### src/rtl/imem_loader_if.sv
// rtl/imem_loader_if.sv - byte-stream input and instruction-memory write port of the loader
interface imem_loader_if #(
    parameter int ADDR_W = 6
) ();
    logic              in_valid;
    logic [7:0]        in_byte;
    logic              in_ready;
    logic              wr_en;
    logic [ADDR_W-1:0] wr_addr;
    logic [31:0]       wr_data;

    // slave: the loader; master: byte source plus memory-side observer
    modport slave (
        input  in_valid, in_byte,
        output in_ready, wr_en, wr_addr, wr_data
    );
    modport master (
        output in_valid, in_byte,
        input  in_ready, wr_en, wr_addr, wr_data
    );
endinterface

### src/rtl/imem_loader.sv
// rtl/imem_loader.sv - assembles a counted little-endian byte stream into instruction-memory word writes
module imem_loader #(
    parameter int DEPTH  = 64,
    parameter int ADDR_W = 6
) (
    input  logic          clk,
    input  logic          reset,
    input  logic          start,
    imem_loader_if.slave  bus,
    output logic          core_hold,
    output logic          load_done,
    output logic          load_err
);
    localparam logic [2:0] IDLE   = 3'd0;
    localparam logic [2:0] HDR_LO = 3'd1;
    localparam logic [2:0] HDR_HI = 3'd2;
    localparam logic [2:0] DATA   = 3'd3;
    localparam logic [2:0] WRITE  = 3'd4;
    localparam logic [2:0] DONE   = 3'd5;
    localparam logic [2:0] ERROR  = 3'd6;

    localparam logic [15:0] DEPTH_N = 16'(DEPTH);

    logic [2:0]        state;
    logic [1:0]        idx;
    logic [15:0]       count;
    logic [ADDR_W-1:0] wr_addr;
    logic [31:0]       wr_data;
    logic              accept;
    logic [15:0]       n_full;
    logic              last_word;

    assign accept    = bus.in_valid && bus.in_ready;
    // Full word count as it will be once the high header byte lands
    assign n_full    = {bus.in_byte, count[7:0]};
    assign last_word = ({{(16-ADDR_W){1'b0}}, wr_addr} == (count - 16'd1));

    assign bus.in_ready = (state == HDR_LO) || (state == HDR_HI) || (state == DATA);
    assign bus.wr_en    = (state == WRITE);
    assign bus.wr_addr  = wr_addr;
    assign bus.wr_data  = wr_data;
    assign core_hold    = (state != DONE);
    assign load_done    = (state == DONE);
    assign load_err     = (state == ERROR);

    always_ff @(posedge clk or negedge reset) begin
        if (!reset) begin
            state   <= IDLE;
            idx     <= 2'd0;
            count   <= 16'd0;
            wr_addr <= '0;
            wr_data <= 32'd0;
        end else begin
            case (state)
                IDLE: begin
                    if (start) state <= HDR_LO;
                end
                HDR_LO: begin
                    if (accept) begin
                        count[7:0] <= bus.in_byte;
                        state      <= HDR_HI;
                    end
                end
                HDR_HI: begin
                    if (accept) begin
                        count[15:8] <= bus.in_byte;
                        wr_addr     <= '0;
                        idx         <= 2'd0;
                        if (n_full == 16'd0)
                            state <= DONE;
                        else if (n_full > DEPTH_N)
                            state <= ERROR;
                        else
                            state <= DATA;
                    end
                end
                DATA: begin
                    if (accept) begin
                        wr_data[{idx, 3'b000} +: 8] <= bus.in_byte;
                        idx <= idx + 2'd1;
                        if (idx == 2'd3) state <= WRITE;
                    end
                end
                WRITE: begin
                    if (last_word) begin
                        state <= DONE;
                    end else begin
                        wr_addr <= wr_addr + 1'b1;
                        state   <= DATA;
                    end
                end
                DONE, ERROR: begin
                    if (start) state <= HDR_LO;
                end
                default: state <= IDLE;
            endcase
        end
    end
endmodule
### src/flat_wrapper.sv
// flat-port wrapper written by rule: the top's interface ports become plain ports
module imem_loader_flat 
#(
    parameter int DEPTH  = 64,
    parameter int ADDR_W = 6
)
  (clk, reset, start, core_hold, load_done, load_err, bus_in_valid, bus_in_byte, bus_in_ready, bus_wr_en, bus_wr_addr, bus_wr_data);
  imem_loader_if #(.ADDR_W(ADDR_W)) bus_i ();
  input  logic clk;
  input  logic reset;
  input  logic start;
  output logic core_hold;
  output logic load_done;
  output logic load_err;
  input wire logic [$bits(bus_i.in_valid)-1:0] bus_in_valid;
  input wire logic [$bits(bus_i.in_byte)-1:0] bus_in_byte;
  output wire logic [$bits(bus_i.in_ready)-1:0] bus_in_ready;
  output wire logic [$bits(bus_i.wr_en)-1:0] bus_wr_en;
  output wire logic [$bits(bus_i.wr_addr)-1:0] bus_wr_addr;
  output wire logic [$bits(bus_i.wr_data)-1:0] bus_wr_data;
  assign bus_i.in_valid = bus_in_valid;
  assign bus_i.in_byte = bus_in_byte;
  assign bus_in_ready = bus_i.in_ready;
  assign bus_wr_en = bus_i.wr_en;
  assign bus_wr_addr = bus_i.wr_addr;
  assign bus_wr_data = bus_i.wr_data;
  imem_loader #(.DEPTH(DEPTH), .ADDR_W(ADDR_W)) u_core (.clk(clk), .reset(reset), .start(start), .bus(bus_i), .core_hold(core_hold), .load_done(load_done), .load_err(load_err));
endmodule
### config.mk
export PLATFORM = ihp-sg13g2
export DESIGN_NAME = imem_loader_flat
export DESIGN_NICKNAME = d
export VERILOG_FILES = /design/src/rtl/imem_loader_if.sv /design/src/rtl/imem_loader.sv /design/src/flat_wrapper.sv
export SDC_FILE = /design/constraint.sdc
export NUM_CORES = 1
export LEC_CHECK = 0
export ABC_CLOCK_PERIOD_IN_PS = 1900
export BUFFER_PORTS_ARGS = -buffer_cell sg13g2_buf_2
export CELL_PAD_IN_SITES_DETAIL_PLACEMENT = 0
export CELL_PAD_IN_SITES_GLOBAL_PLACEMENT = 1
export CORE_UTILIZATION = 32
export DETAILED_ROUTE_END_ITERATION = 10
export HOLD_SLACK_MARGIN = 0.1
export PLACE_DENSITY = 0.64
export SLEW_MARGIN = 10
export SYNTH_ARGS = -nofsm -noshare
export SYNTH_HDL_FRONTEND = slang
export SYNTH_SLANG_ARGS = --single-unit
### constraint.sdc
create_clock -name clk -period 1.9 [get_ports clk]
set_input_delay 0.19 -clock clk [delete_from_list [all_inputs] [get_ports clk]]
set_output_delay 0.19 -clock clk [all_outputs]
set_load 0.01 [all_outputs]
==> results of run 1 <==
[registers in the layout, indices dropped and copies added (netlist names)]
signal	cells
u_core.bus.wr_addr	6
u_core.bus.wr_data	32
u_core.count	16
u_core.idx	2
u_core.state	3
[worst paths after layout]
kind / end / cells past startpoint / slack (ns) / from
min: u_core.bus.wr_data[28]$_DFFE_PN0P_ / 2 / 0.12 / bus_in_byte[4]
max in group asynchronous: u_core.count[7]$_DFFE_PN0P_ / 5 / 0.87 / reset
max: u_core.bus.wr_addr[3]$_DFFE_PN0P_ / 6 / 0.37 / u_core.count[1]$_DFFE_PN0P_
max reg2reg: u_core.bus.wr_addr[3]$_DFFE_PN0P_ / 6 / 0.37 / u_core.count[1]$_DFFE_PN0P_
min reg2reg: u_core.count[12]$_DFFE_PN0P_ / 1 / 0.32 / u_core.count[12]$_DFFE_PN0P_
min in group asynchronous: u_core.idx[1]$_DFFE_PN0P_ / 2 / 0.46 / reset
[metal layers]
layer	routed length, um	vias up
Metal1	-	1083
Metal2	5240	925
Metal3	4220	32
Metal4	118	0
Metal5	0	-
[area by class of cell]
| type | count | share of cell area, % |
|---|---|---|
| Clock buffer | 17 | 6.47 |
| Clock inverter | 5 | 0.449 |
| Inverter | 12 | 1.08 |
| Multi-Input combinational cell | 160 | 33.8 |
| Sequential cell | 59 | 47.7 |
| Timing Repair Buffer | 72 | 10.5 |
[cell usage after synthesis (3+ instances only)]
| master | count |
|---|---|
| sg13g2_nor3_1 | 8 |
| sg13g2_a21o_1 | 5 |
| sg13g2_a21oi_1 | 4 |
| sg13g2_nand2_1 | 10 |
| sg13g2_buf_1 | 5 |
| sg13g2_a22oi_1 | 6 |
| sg13g2_and2_1 | 3 |
| sg13g2_nor2b_1 | 4 |
| sg13g2_inv_1 | 12 |
| sg13g2_nand4_1 | 6 |
| sg13g2_nor2_2 | 3 |
| sg13g2_nor4_1 | 6 |
| sg13g2_mux2_1 | 47 |
| sg13g2_o21ai_1 | 9 |
| sg13g2_or4_1 | 5 |
| sg13g2_nor2_1 | 4 |
| sg13g2_nand3_1 | 9 |
| sg13g2_nand2b_1 | 10 |
| sg13g2_dfrbpq_1 | 59 |
| sg13g2_a221oi_1 | 3 |
| sg13g2_xnor2_1 | 3 |
[cell families (layout without fill, tap and decap cells)]
kind of cell | after synthesis | in the layout
AO/OA/AOI/OAI | 27 | 27
XOR/XNOR | 5 | 5
buffers and inverters | 18 | 106
flip-flops | 59 | 59
multiplexers | 49 | 49
AND/OR/NAND/NOR | 79 | 79
[through the flow]
| step | util, % | hold WS (ns) | instance area [um2] |
|---|---|---|---|
| after CTS | 40.0 | 0.103 | 6060 |
| after global routing | 40.0 | 0.101 | 6060 |
| after global placement | 37.1 | 0.307 | 5620 |
| after floorplan | - | 0.287 | 5050 |
| after detailed placement | 37.1 | 0.309 | 5620 |
| final | 40.0 | 0.119 | 6060 |
[worst register-to-register path, stage by stage (launching register included)]
cell and delay (ns):
sg13g2_dfrbpq_1 0.23, sg13g2_or4_1 0.27, sg13g2_nor3_2 0.12, sg13g2_nand4_1 0.20, sg13g2_a221oi_1 0.33, sg13g2_or3_2 0.19, sg13g2_a22oi_1 0.06
[report_power, final]
group	internal (uW)	total [uW]	switching, uW
Sequential	2500	2800	295
Clock	640	994	354
Combinational	724	1300	579
==> results.md, run 1 <==
- Overall overflow remaining after global route: 0
- Pwr Total: ~5100 uW
- Sequential area share after synthesis: approximately 57%
- Final-layout fill cell count: 933
- Maximum clock frequency: 655 MHz
- Proportion of synthesized area in mux cells: ~18%
- Largest area contributor in the netlist: sg13g2_dfrbpq_1
- Critical path cell sequence: or4_1 -> nor3_2 -> nand4_1 -> a221oi_1 -> or3_2 -> a22oi_1
- Top Family by Delay on Critical Path: simple AND/OR/NAND/NOR gates
- Remaining DRCs: 0
- Element type at the critical path start: flop
- Maximum VDD drop: approximately 0.0063 V
- Metal2 global-route usage: 13.3%
- Root buffer cell: sg13g2_buf_4
- Clk Latency, worst-skew pair: 0.32 ns
- Most area-consuming cells after synthesis: sg13g2_dfrbpq_1, sg13g2_mux2_1, sg13g2_nand2b_1
- Initial detailed-routing violation count: 118
- PostCTS Resize Cnt: 0
- Final count of hold timing violations: 0
- Peak-usage layer in the global routing report: Metal2
- Num ports: 55
- Largest net degree at the start of global routing: 17
- Post-route non-filler standard cell count: approximately 330
- Top-area cell type share of the netlist area: 57.2%
- Number of pins with negative max-slew slack in the final report: 0
- Most used flip-flop cell after synthesis: sg13g2_dfrbpq_1
- Number of well taps: 0
- Post-route minimum period: between 1.5 and 2 ns
- Number of I/O port buffers: 54
- Sinks on Clock Net: 59
- Number of nets in the final layout: 334
- Post-CTS setup buffers: 0
- Post-synthesis area per instance: 21.3 um2
- Count of maximum capacitance violations: 0
- Clock-pin slew reported for the worst setup and hold paths after clock tree synthesis: 0.03 ns
- Power per cell area: 841 nW/um2
- Core region area: 15200 um2
- Per-cell via count in the routed design: between 6 and 7
- Compound-Gate Fraction of Synth Area: under 10%
- Smallest setup slack after layout: around 0.37 ns
- Violations in the final reports: max-fanout violations
- Instance count after placement with tap cells included: 302
- Summed instance area of the synthesized netlist: between 5000 and 6000 um2
- Classification of the worst-slack hold path: input port to flop
- Run status: complete, but fails checks
- CP Max Fanout: 7
- Most used cells in the layout excluding fill and tap cells: sg13g2_dfrbpq_1, sg13g2_buf_2, sg13g2_mux2_1
- Fraction of final layout cells with drive strength greater than 1: 25.2%
- 1st-pass router iterations: 4
- Combined buffer and inverter count along the critical path: 0
- Highest cell delay on the worst timing path: approximately 0.33 ns
- Area share of xor/xnor cells in the synthesized design: 1.44%
- HPWL after DPL: a little over 7000 um
- Data required, critical path: 2.09 ns
- Crit share post-route: 80.4%
- Detail-routed net length per standard cell: 29.5 um
- Die width: about 160 um
- Number of distinct library cells after synthesis: 31
- Critical path capture point type: flop
- Cell leakage power: around 0.6 uW
- Dominant combinational cell family by area after synthesis: multiplexers
- Routability cong.: 0.518
- Total number of yosys warnings: 1
- Final TNS setup: 0 ns
- Synthesis-stage register bit count: 59
- DIE HEIGHT: 161 um
- Number of levels the H-tree was split into: 4
- Initial Utilization: about 33%
- Diodes inserted: 0
- Metal3 usage: roughly 8.3%
- Cell with the largest stage delay on the worst path: sg13g2_a221oi_1
- Setup clock skew after layout: 0.00356 ns
- # rows: 32
- Clock tree from TritonCTS: built
- Syn Inst Count: 237
- Inserted Clock Buffers: 17
- Count of hold buffers inserted by post-cts repair: 1
- Remaining antenna violation count: 0
- Remaining max-slew budget at the tightest pin: 87.5%
- Final WL: between 9000 and 10000 um
- Pre-CTS WS: 0.375 ns
- Via count of the first global-routing pass: between 2k and 2.5k
- Path type of the worst setup path: flop to flop
- Overall track demand over capacity in global routing: between 5 and 6%
- Leading cell type in the layout, fill and taps excluded: sg13g2_dfrbpq_1
- RSZ-0062 raised after global routing: false
- Metal4 Usage GRT: 0%
- Synthesized netlist net count: about 250
- Arrival time at the worst endpoint: ~1.7 ns
- Synth-to-Final Area Change: 19.9%
- Pins over their fanout limit: 1
- Vias after detailed routing: a little over 2k
- Footprint of the flip-flops and latches: 2890 um2
- Longest Clk Path Bufs: 2
- Setup-failing EPs final: 0
- First-pass GRT wire length: between 15000 and 20000 um
- Simple-Gate Fraction of Synth Area: 15.7%
- Area of the multi-input gates: a little over 2000 um2
- Slew of the pin with the lowest slew margin: 0.312 ns
- Antenna violations before repair: 0
- Floorplan die area: 25800 um2
Note: power is estimated with default switching activity, not from simulation.
==> run 2, diff against run 1 <==
--- a/config.mk
+++ b/config.mk
@@ -5,14 +5,14 @@
 export SDC_FILE = /design/constraint.sdc
 export NUM_CORES = 1
 export LEC_CHECK = 0
-export ABC_CLOCK_PERIOD_IN_PS = 1900
+export ABC_CLOCK_PERIOD_IN_PS = 1300
 export BUFFER_PORTS_ARGS = -buffer_cell sg13g2_buf_2
 export CELL_PAD_IN_SITES_DETAIL_PLACEMENT = 0
 export CELL_PAD_IN_SITES_GLOBAL_PLACEMENT = 1
 export CORE_UTILIZATION = 32
 export DETAILED_ROUTE_END_ITERATION = 10
 export HOLD_SLACK_MARGIN = 0.1
-export PLACE_DENSITY = 0.64
+export PLACE_DENSITY = 0.66
 export SLEW_MARGIN = 10
 export SYNTH_ARGS = -nofsm -noshare
 export SYNTH_HDL_FRONTEND = slang
==> constraint.sdc (replaced) <==
create_clock -name clk -period 1.3 [get_ports clk]
set_input_delay 0.13 -clock clk [delete_from_list [all_inputs] [get_ports clk]]
set_output_delay 0.13 -clock clk [all_outputs]
set_load 0.01 [all_outputs]
==> run 2 against run 1 <==
- the flow finishes with violations (max-fanout violations, negative setup slack)
- utilization increased by 4.2 points
- cell count grew 22%
- die area stayed put
- hold slack improved by 0.040 ns
- critical path depth grew 1
- setup slack worse by 0.44 ns
- non-clock buffer count up 60
- sequential share of layout area decreased by 4.4 points
- clock power is 60% higher
- clock skew rose by 0.0058 ns
- first-iteration DRC count down 25%
- critical endpoint is now u_core.bus.wr_addr[4]$_DFFE_PN0P_
- largest power group unchanged
==> results.md, run 2 (synthesis gave the netlist of run 1 again) <==
- Path type of the worst setup path: flop to flop
- Clock tree from TritonCTS: built
- Antenna violations before repair: 0 (unchanged)
- Pre-CTS WS: -0.0921 ns (-0.467 ns)
- Arrival time at the worst endpoint: 1.56 ns (-0.16 ns)
- Clk Latency, worst-skew pair: 0.33 ns (about the same)
- Die width: 161 um (unchanged)
- RSZ-0062 raised after global routing: true
- Violations in the final reports: max-fanout violations, negative setup slack
- Vias after detailed routing: 2273 (+11%)
- Floorplan die area: 25800 um2 (unchanged)
- Final count of hold timing violations: 0 (unchanged)
- Num ports: 55 (unchanged)
- Smallest setup slack after layout: -0.0653 ns (-0.438 ns)
- Pwr Total: 7890 uW (+55%)
- Classification of the worst-slack hold path: input port to flop
- Setup-failing EPs final: 7 (+7)
- Inserted Clock Buffers: 17 (unchanged)
- Cell leakage power: 0.568 uW (-5.7%)
- 1st-pass router iterations: 4 (unchanged)
- Critical path capture point type: flop
- First-pass GRT wire length: 15900 um (+4.8%)
- Count of maximum capacitance violations: 0 (unchanged)
- Largest net degree at the start of global routing: 17 (unchanged)
- Diodes inserted: 0 (unchanged)
- Final TNS setup: -0.218 ns (-0.218 ns)
- Flip-flop count of the largest register, all copies and words added: 32 (unchanged)
- R2R Path Start: u_core.count[0]$_DFFE_PN0P_
- Initial detailed-routing violation count: 88 (-25%)
- Number of well taps: 0 (unchanged)
- # rows: 32 (unchanged)
- DIE HEIGHT: 161 um (unchanged)
- Maximum clock frequency: 732 MHz (+12%)
- Number of pins with negative max-slew slack in the final report: 0 (unchanged)
- Longest Clk Path Bufs: 2 (unchanged)
- Root buffer cell: sg13g2_buf_4
- CP Max Fanout: 5 (-2)
- Data required, critical path: 1.49 ns (-0.60 ns)
- Cell seen most often among critical-path stages: sg13g2_a221oi_1
- Remaining max-slew budget at the tightest pin: 89.2% (+1.7 points)
- Registers with the most flip-flops: u_core.bus.wr_data: 32 flops, u_core.count: 16 flops, u_core.bus.wr_addr: 6 flops
- Critical Path Start: u_core.count[0]$_DFFE_PN0P_
- Metal3 wire length: 4820 um (+14%)
- Core region area: 15200 um2 (unchanged)
- Pins over their fanout limit: 1 (unchanged)
- Number of nets in the final layout: 394 (+18%)
- Top Family by Delay on Critical Path: compound AO/OA/AOI/OAI gates
- Remaining DRCs: 0 (unchanged)
- Detail-routed net length per standard cell: 25.6 um (-13%)
- Reg-to-reg setup timing slack: -0.07 ns (-0.44 ns)
- Final WL: 10100 um (+5.6%)
- Number of I/O port buffers: 54 (unchanged)
- Post-route minimum period: 1.37 ns (-0.162 ns)
- Via count of the first global-routing pass: 2446 (+9.4%)
- Top register by number of flip-flops: u_core.bus.wr_data
- Number of levels the H-tree was split into: 4 (unchanged)
- Overall track demand over capacity in global routing: 5.46% (+0.19 points)
- Remaining antenna violation count: 0 (unchanged)
- Worst r2r dst: u_core.bus.wr_addr[4]$_DFFE_PN0P_
- Total number of cells along the worst setup path: 7 (+1)
- Combined buffer and inverter count along the critical path: 1 (+1)
- Worst slack on hold paths: 0.158 ns (+0.0396 ns)
- Sinks on Clock Net: 59 (unchanged)
- Number of stages on the worst hold path: 3 (+1)
- Overall overflow remaining after global route: 0 (unchanged)
- Maximum VDD drop: 0.00701 V (+11%)
- Synth-to-Final Area Change: 32.7%
- Power per cell area: 1180 nW/um2 (+40%)
- Final std cell area, no fill: 6700 um2 (+11%)
- Metal4 WL: 5 um (-96%)
- Critical Path Sink: u_core.bus.wr_addr[4]$_DFFE_PN0P_
- Setup clock skew after layout: 0.00932 ns (+0.00576 ns)
- Wire length on Metal2: 5290 um (+0.97%)
- Per-cell via count in the routed design: 5.75 (-8.3%)
- Routability cong.: 0.529 (+2.1%)
- Slew of the pin with the lowest slew margin: 0.271 ns (-0.0416 ns)
- Element type at the critical path start: flop
- Initial Utilization: 33.3% (unchanged)
- Worst Reg-to-Reg Cells: 7 (+1)
- HPWL after DPL: 7510 um (+4.1%)
- Leading cell type in the layout, fill and taps excluded: sg13g2_buf_1
- Most used cells in the layout excluding fill and tap cells: sg13g2_buf_1, sg13g2_buf_2, sg13g2_dfrbpq_1
- Highest cell delay on the worst timing path: 0.25 ns (-0.08 ns)
- Critical path cell sequence: or4_1 -> and2_1 -> a221oi_1 -> a221oi_1 -> buf_2 -> o21ai_1 -> a22oi_1
- Clock-pin slew reported for the worst setup and hold paths after clock tree synthesis: 0.03 ns (about the same)
- Run status: complete, but fails checks
- Placement-stage cell area: 5990 um2 (+6.5%)
- Fraction of final layout cells with drive strength greater than 1: 26.1% (+0.85 points)
- Cell with the largest stage delay on the worst path: sg13g2_or4_1
- Crit share post-route: 105% (+25 points)
## run 2: worst min-delay path, delay by kind of cell
| family | cells | cell delay (ns) |
|---|---|---|
| multiplexers | 1 | 0.13 |
| buffers and inverters | 2 | 0.19 |
## run 2: metal layers
layer | share of wire (%) | vias to the layer above | GRT usage (%)
Metal1 | - | 1213 | -
Metal2 | 52 | 1056 | 12.6
Metal3 | 48 | 4 | 9.57
Metal4 | 0.049 | 0 | 0
Metal5 | 0 | - | 0
## run 2: metrics by stage
step | util (%) | instances
3_3_place_gp | 39.5 | 350
5_1_grt | 44.2 | 395
2_1_floorplan | - | 237
4_1_cts | 43.9 | 395
3_5_place_dp | 39.5 | 350
6_report | 44.2 | 395
## run 2: area by class of cell
cell class              count  area (um2)
flip-flops and latches     59        2900
inverters                  12        65.3
clock buffers              27         464
multi-input cells         160        2080
repair buffers            132        1160
clock inverters             5        27.2
fillers                   922        8460
## run 2: where the power goes
part | switching (uW) | internal [uW]
Clock | 565 | 1020
Sequential | 397 | 3670
Combinational | 973 | 1270
Total | 1940 | 5960
## run 2: timing repair
action                                 4_1_cts  5_1_grt
setup endpoints to repair                    9       15
pin swaps                                    7       10
gates cloned                                 0        0
setup buffers                                6        1
hold buffers                                 7        0
resized for setup                            3       12
endpoints found under the hold margin       28        0
## run 2: worst min-delay path by stage
stage                                       startpoint                            endpoint  slack (ns)
floorplan                                        reset   u_core.bus.wr_addr[0]$_DFFE_PN0P_        0.23
global placement    u_core.bus.wr_data[27]$_DFFE_PN0P_  u_core.bus.wr_data[27]$_DFFE_PN0P_        0.31
detailed placement  u_core.bus.wr_data[15]$_DFFE_PN0P_  u_core.bus.wr_data[15]$_DFFE_PN0P_        0.31
CTS                                     bus_in_byte[2]  u_core.bus.wr_data[10]$_DFFE_PN0P_        0.15
global route                            bus_in_byte[1]   u_core.bus.wr_data[9]$_DFFE_PN0P_        0.15
finish                                  bus_in_byte[2]  u_core.bus.wr_data[10]$_DFFE_PN0P_        0.16
==> run 3, diff against run 2 <==
--- a/config.mk
+++ b/config.mk
@@ -5,14 +5,15 @@
 export SDC_FILE = /design/constraint.sdc
 export NUM_CORES = 1
 export LEC_CHECK = 0
-export ABC_CLOCK_PERIOD_IN_PS = 1300
+export ABC_CLOCK_PERIOD_IN_PS = 1520
 export BUFFER_PORTS_ARGS = -buffer_cell sg13g2_buf_2
 export CELL_PAD_IN_SITES_DETAIL_PLACEMENT = 0
 export CELL_PAD_IN_SITES_GLOBAL_PLACEMENT = 1
 export CORE_UTILIZATION = 32
+export CTS_BUF_LIST = sg13g2_buf_4
 export DETAILED_ROUTE_END_ITERATION = 10
 export HOLD_SLACK_MARGIN = 0.1
-export PLACE_DENSITY = 0.66
+export PLACE_DENSITY = 0.64
 export SLEW_MARGIN = 10
 export SYNTH_ARGS = -nofsm -noshare
 export SYNTH_HDL_FRONTEND = slang
==> constraint.sdc (replaced) <==
create_clock -name clk -period 1.52 [get_ports clk]
set_input_delay 0.152 -clock clk [delete_from_list [all_inputs] [get_ports clk]]
set_output_delay 0.152 -clock clk [all_outputs]
set_load 0.01 [all_outputs]
==> run 3 against run 2 <==
- the flow finishes with violations (max-fanout violations)
- critical endpoint is now u_core.state[2]$_DFFE_PN0P_
- via count fell by 7.8%
- sequential share of layout area grew 4.5 points
- critical path type unchanged
- maximum frequency down 6.0%
- hold slack worse by 0.040 ns
- clock power down 50%
- global-route usage is 0.16 points lower
- cell count shrank 14%
==> results.md, run 3 (synthesis gave the netlist of run 1 again) <==
- Combined buffer and inverter count along the critical path: 2 (+1)
- Sinks on Clock Net: 59 (unchanged)
- Final core utilization: 39.9% (-4.3 points)
- Critical Path Start: u_core.count[2]$_DFFE_PN0P_
- Cell leakage power: 0.599 uW (+5.5%)
- Diodes inserted: 0 (unchanged)
- Synth-to-Final Area Change: 19.8%
- Pins over their fanout limit: 1 (unchanged)
- Area of the multi-input gates: 2060 um2 (-0.96%)
- Total number of cells along the worst setup path: 8 (+1)
- Pre-CTS WS: 0.0642 ns (+0.156 ns)
- Setup-failing EPs final: 0 (-7)
- Worst slack on hold paths: 0.118 ns (-0.0398 ns)
- Die width: 161 um (unchanged)
- Via count of the first global-routing pass: 2293 (-6.3%)
- Critical path cell sequence: or4_1 -> nor3_2 -> nand4_1 -> a221oi_1 -> buf_2 -> buf_1 -> nand2_1 -> nand3_1
- Metal3 usage: 8.60% (-0.97 points)
- Pwr Total: 5960 uW (-25%)
- R2R Path Start: u_core.count[2]$_DFFE_PN0P_
- Overall track demand over capacity in global routing: 5.31% (-0.16 points)
- CP Max Fanout: 5 (unchanged)
- Instance count after placement with tap cells included: 311 (-11%)
- Footprint of the flip-flops and latches: 2890 um2 (-0.31%)
- Worst Reg-to-Reg Cells: 8 (+1)
- Final WL: 9640 um (-4.7%)
- Registers with the most flip-flops: u_core.bus.wr_data: 32 flops, u_core.count: 16 flops, u_core.bus.wr_addr: 6 flops
- Fraction of final layout cells with drive strength greater than 1: 24.5% (-1.6 points)
- Vias after detailed routing: 2096 (-7.8%)
- 1st-pass router iterations: 4 (unchanged)
- Final count of hold timing violations: 0 (unchanged)
- Setup clock skew after layout: 0.00856 ns (-0.000759 ns)
- Per-cell via count in the routed design: 6.18 (+7.4%)
- Overall overflow remaining after global route: 0 (unchanged)
- Data required, critical path: 1.68 ns (+0.19 ns)
- Detail-routed net length per standard cell: 28.4 um (+11%)
- HPWL after DPL: 7390 um (-1.6%)
- Antenna violations before repair: 0 (unchanged)
- Initial Utilization: 33.3% (unchanged)
- Metal2 global-route usage: 13.1% (+0.54 points)
- Smallest setup slack after layout: 0.0679 ns (+0.133 ns)
- Remaining antenna violation count: 0 (unchanged)
- Critical path capture point type: flop
- Routability cong.: 0.514 (-2.8%)
- Reg-to-reg setup timing slack: 0.07 ns (+0.13 ns)
- Leading cell type in the layout, fill and taps excluded: sg13g2_dfrbpq_1
- Maximum VDD drop: 0.00843 V (+20%)
- DIE HEIGHT: 161 um (unchanged)
- Arrival time at the worst endpoint: 1.61 ns (+0.05 ns)
- Metal4 Usage GRT: 0% (unchanged)
- Top register by number of flip-flops: u_core.bus.wr_data
- Power per cell area: 985 nW/um2 (-16%)
- Remaining max-slew budget at the tightest pin: 88.5% (-0.68 points)
- Floorplan die area: 25800 um2 (unchanged)
- Longest Clk Path Bufs: 2 (unchanged)
- Run status: complete, but fails checks
- Post-route non-filler standard cell count: 339 (-14%)
- Maximum clock frequency: 689 MHz (-6.0%)
- Number of I/O port buffers: 54 (unchanged)
- Classification of the worst-slack hold path: input port to flop
- Slew of the pin with the lowest slew margin: 0.288 ns (+0.0170 ns)
- Violations in the final reports: max-fanout violations
- Clock-pin slew reported for the worst setup and hold paths after clock tree synthesis: 0.04 ns (about the same)
- # rows: 32 (unchanged)
- Highest cell delay on the worst timing path: 0.25 ns (about the same)
- Clock tree from TritonCTS: built
- Remaining DRCs: 0 (unchanged)
- Worst r2r dst: u_core.state[2]$_DFFE_PN0P_
- Count of maximum capacitance violations: 0 (unchanged)
- Cell with the largest stage delay on the worst path: sg13g2_a221oi_1
- Root buffer cell: sg13g2_buf_4
- Flip-flop count of the largest register, all copies and words added: 32 (unchanged)
- Peak-usage layer in the global routing report: Metal2
- Number of levels the H-tree was split into: 4 (unchanged)
- Number of well taps: 0 (unchanged)
- First-pass GRT wire length: 15200 um (-4.2%)
- Path type of the worst setup path: flop to flop
- Critical Path Sink: u_core.state[2]$_DFFE_PN0P_
- Largest net degree at the start of global routing: 17 (unchanged)
- Clk Latency, worst-skew pair: 0.28 ns (-0.05 ns)
- Core region area: 15200 um2 (unchanged)
- Inserted Clock Buffers: 17 (unchanged)
- Element type at the critical path start: flop
- Number of nets in the final layout: 348 (-12%)
- Num ports: 55 (unchanged)
- Final-layout fill cell count: 944 (+2.4%)
- Post-route minimum period: 1.45 ns (+0.0868 ns)
- Initial detailed-routing violation count: 78 (-11%)
- Top Family by Delay on Critical Path: simple AND/OR/NAND/NOR gates
- Number of pins with negative max-slew slack in the final report: 0 (unchanged)
- Most used cells in the layout excluding fill and tap cells: sg13g2_dfrbpq_1, sg13g2_buf_2, sg13g2_mux2_1
- Crit share post-route: 95.5% (-9.5 points)
==> run 3: changes by cell type in the layout (fill, tap and decap cells not counted), moves of 3 or more <==
cell and change:
sg13g2_buf_8 -17, sg13g2_dfrbpq_2 -5, sg13g2_dfrbpq_1 +5, sg13g2_buf_2 -9
sg13g2_buf_1 -42, sg13g2_dlygate4sd3_1 -3, sg13g2_buf_4 +15
==> run 3: repair_timing <==
action,4_1_cts,5_1_grt
hold buffers,1,3
hold endpoints to repair,3,7
setup buffers,0,2
setup endpoints to repair,0,5
gates resized for setup,0,1
==> run 3: worst min path at each step <==
stage	startpoint	to	slack, ns	cells after the start
after floorplan	reset	u_core.bus.wr_addr[0]$_DFFE_PN0P_	0.25	0
after CTS	bus_in_byte[4]	u_core.count[4]$_DFFE_PN0P_	0.11	2
after global routing	bus_in_byte[7]	u_core.count[7]$_DFFE_PN0P_	0.10	2
final	bus_in_byte[7]	u_core.count[7]$_DFFE_PN0P_	0.12	2
after detailed placement	u_core.count[12]$_DFFE_PN0P_	u_core.count[12]$_DFFE_PN0P_	0.31	1
after global placement	u_core.bus.wr_data[12]$_DFFE_PN0P_	u_core.bus.wr_data[12]$_DFFE_PN0P_	0.31	1
==> run 3: layout make-up <==
cell class | count | share of cell area (%)
Clock inverter | 5 | 0.450
Clock buffer | 17 | 4.08
Inverter | 12 | 1.08
Sequential cell | 59 | 47.8
Timing Repair Buffer | 86 | 12.6
Multi-Input combinational cell | 160 | 34.0
==> run 3: power breakdown <==
part | internal (uW) | switching, uW | total [uW]
clock network | 415 | 375 | 790
logic | 931 | 755 | 1690
registers | 3120 | 358 | 3480
==> run 3: through the flow <==
stage	TNS, ns	cell area (um2)
after global routing	-0.0181	6050
after CTS	0	5970
after detailed placement	0	5680
final	0	6050
after floorplan	0	5050
after global placement	0	5680
==> run 3: layer usage <==
metal	wire length (um)	up-vias
Metal1	-	1109
Metal2	5110	959
Metal5	12	-
Metal4	147	2
Metal3	4370	26
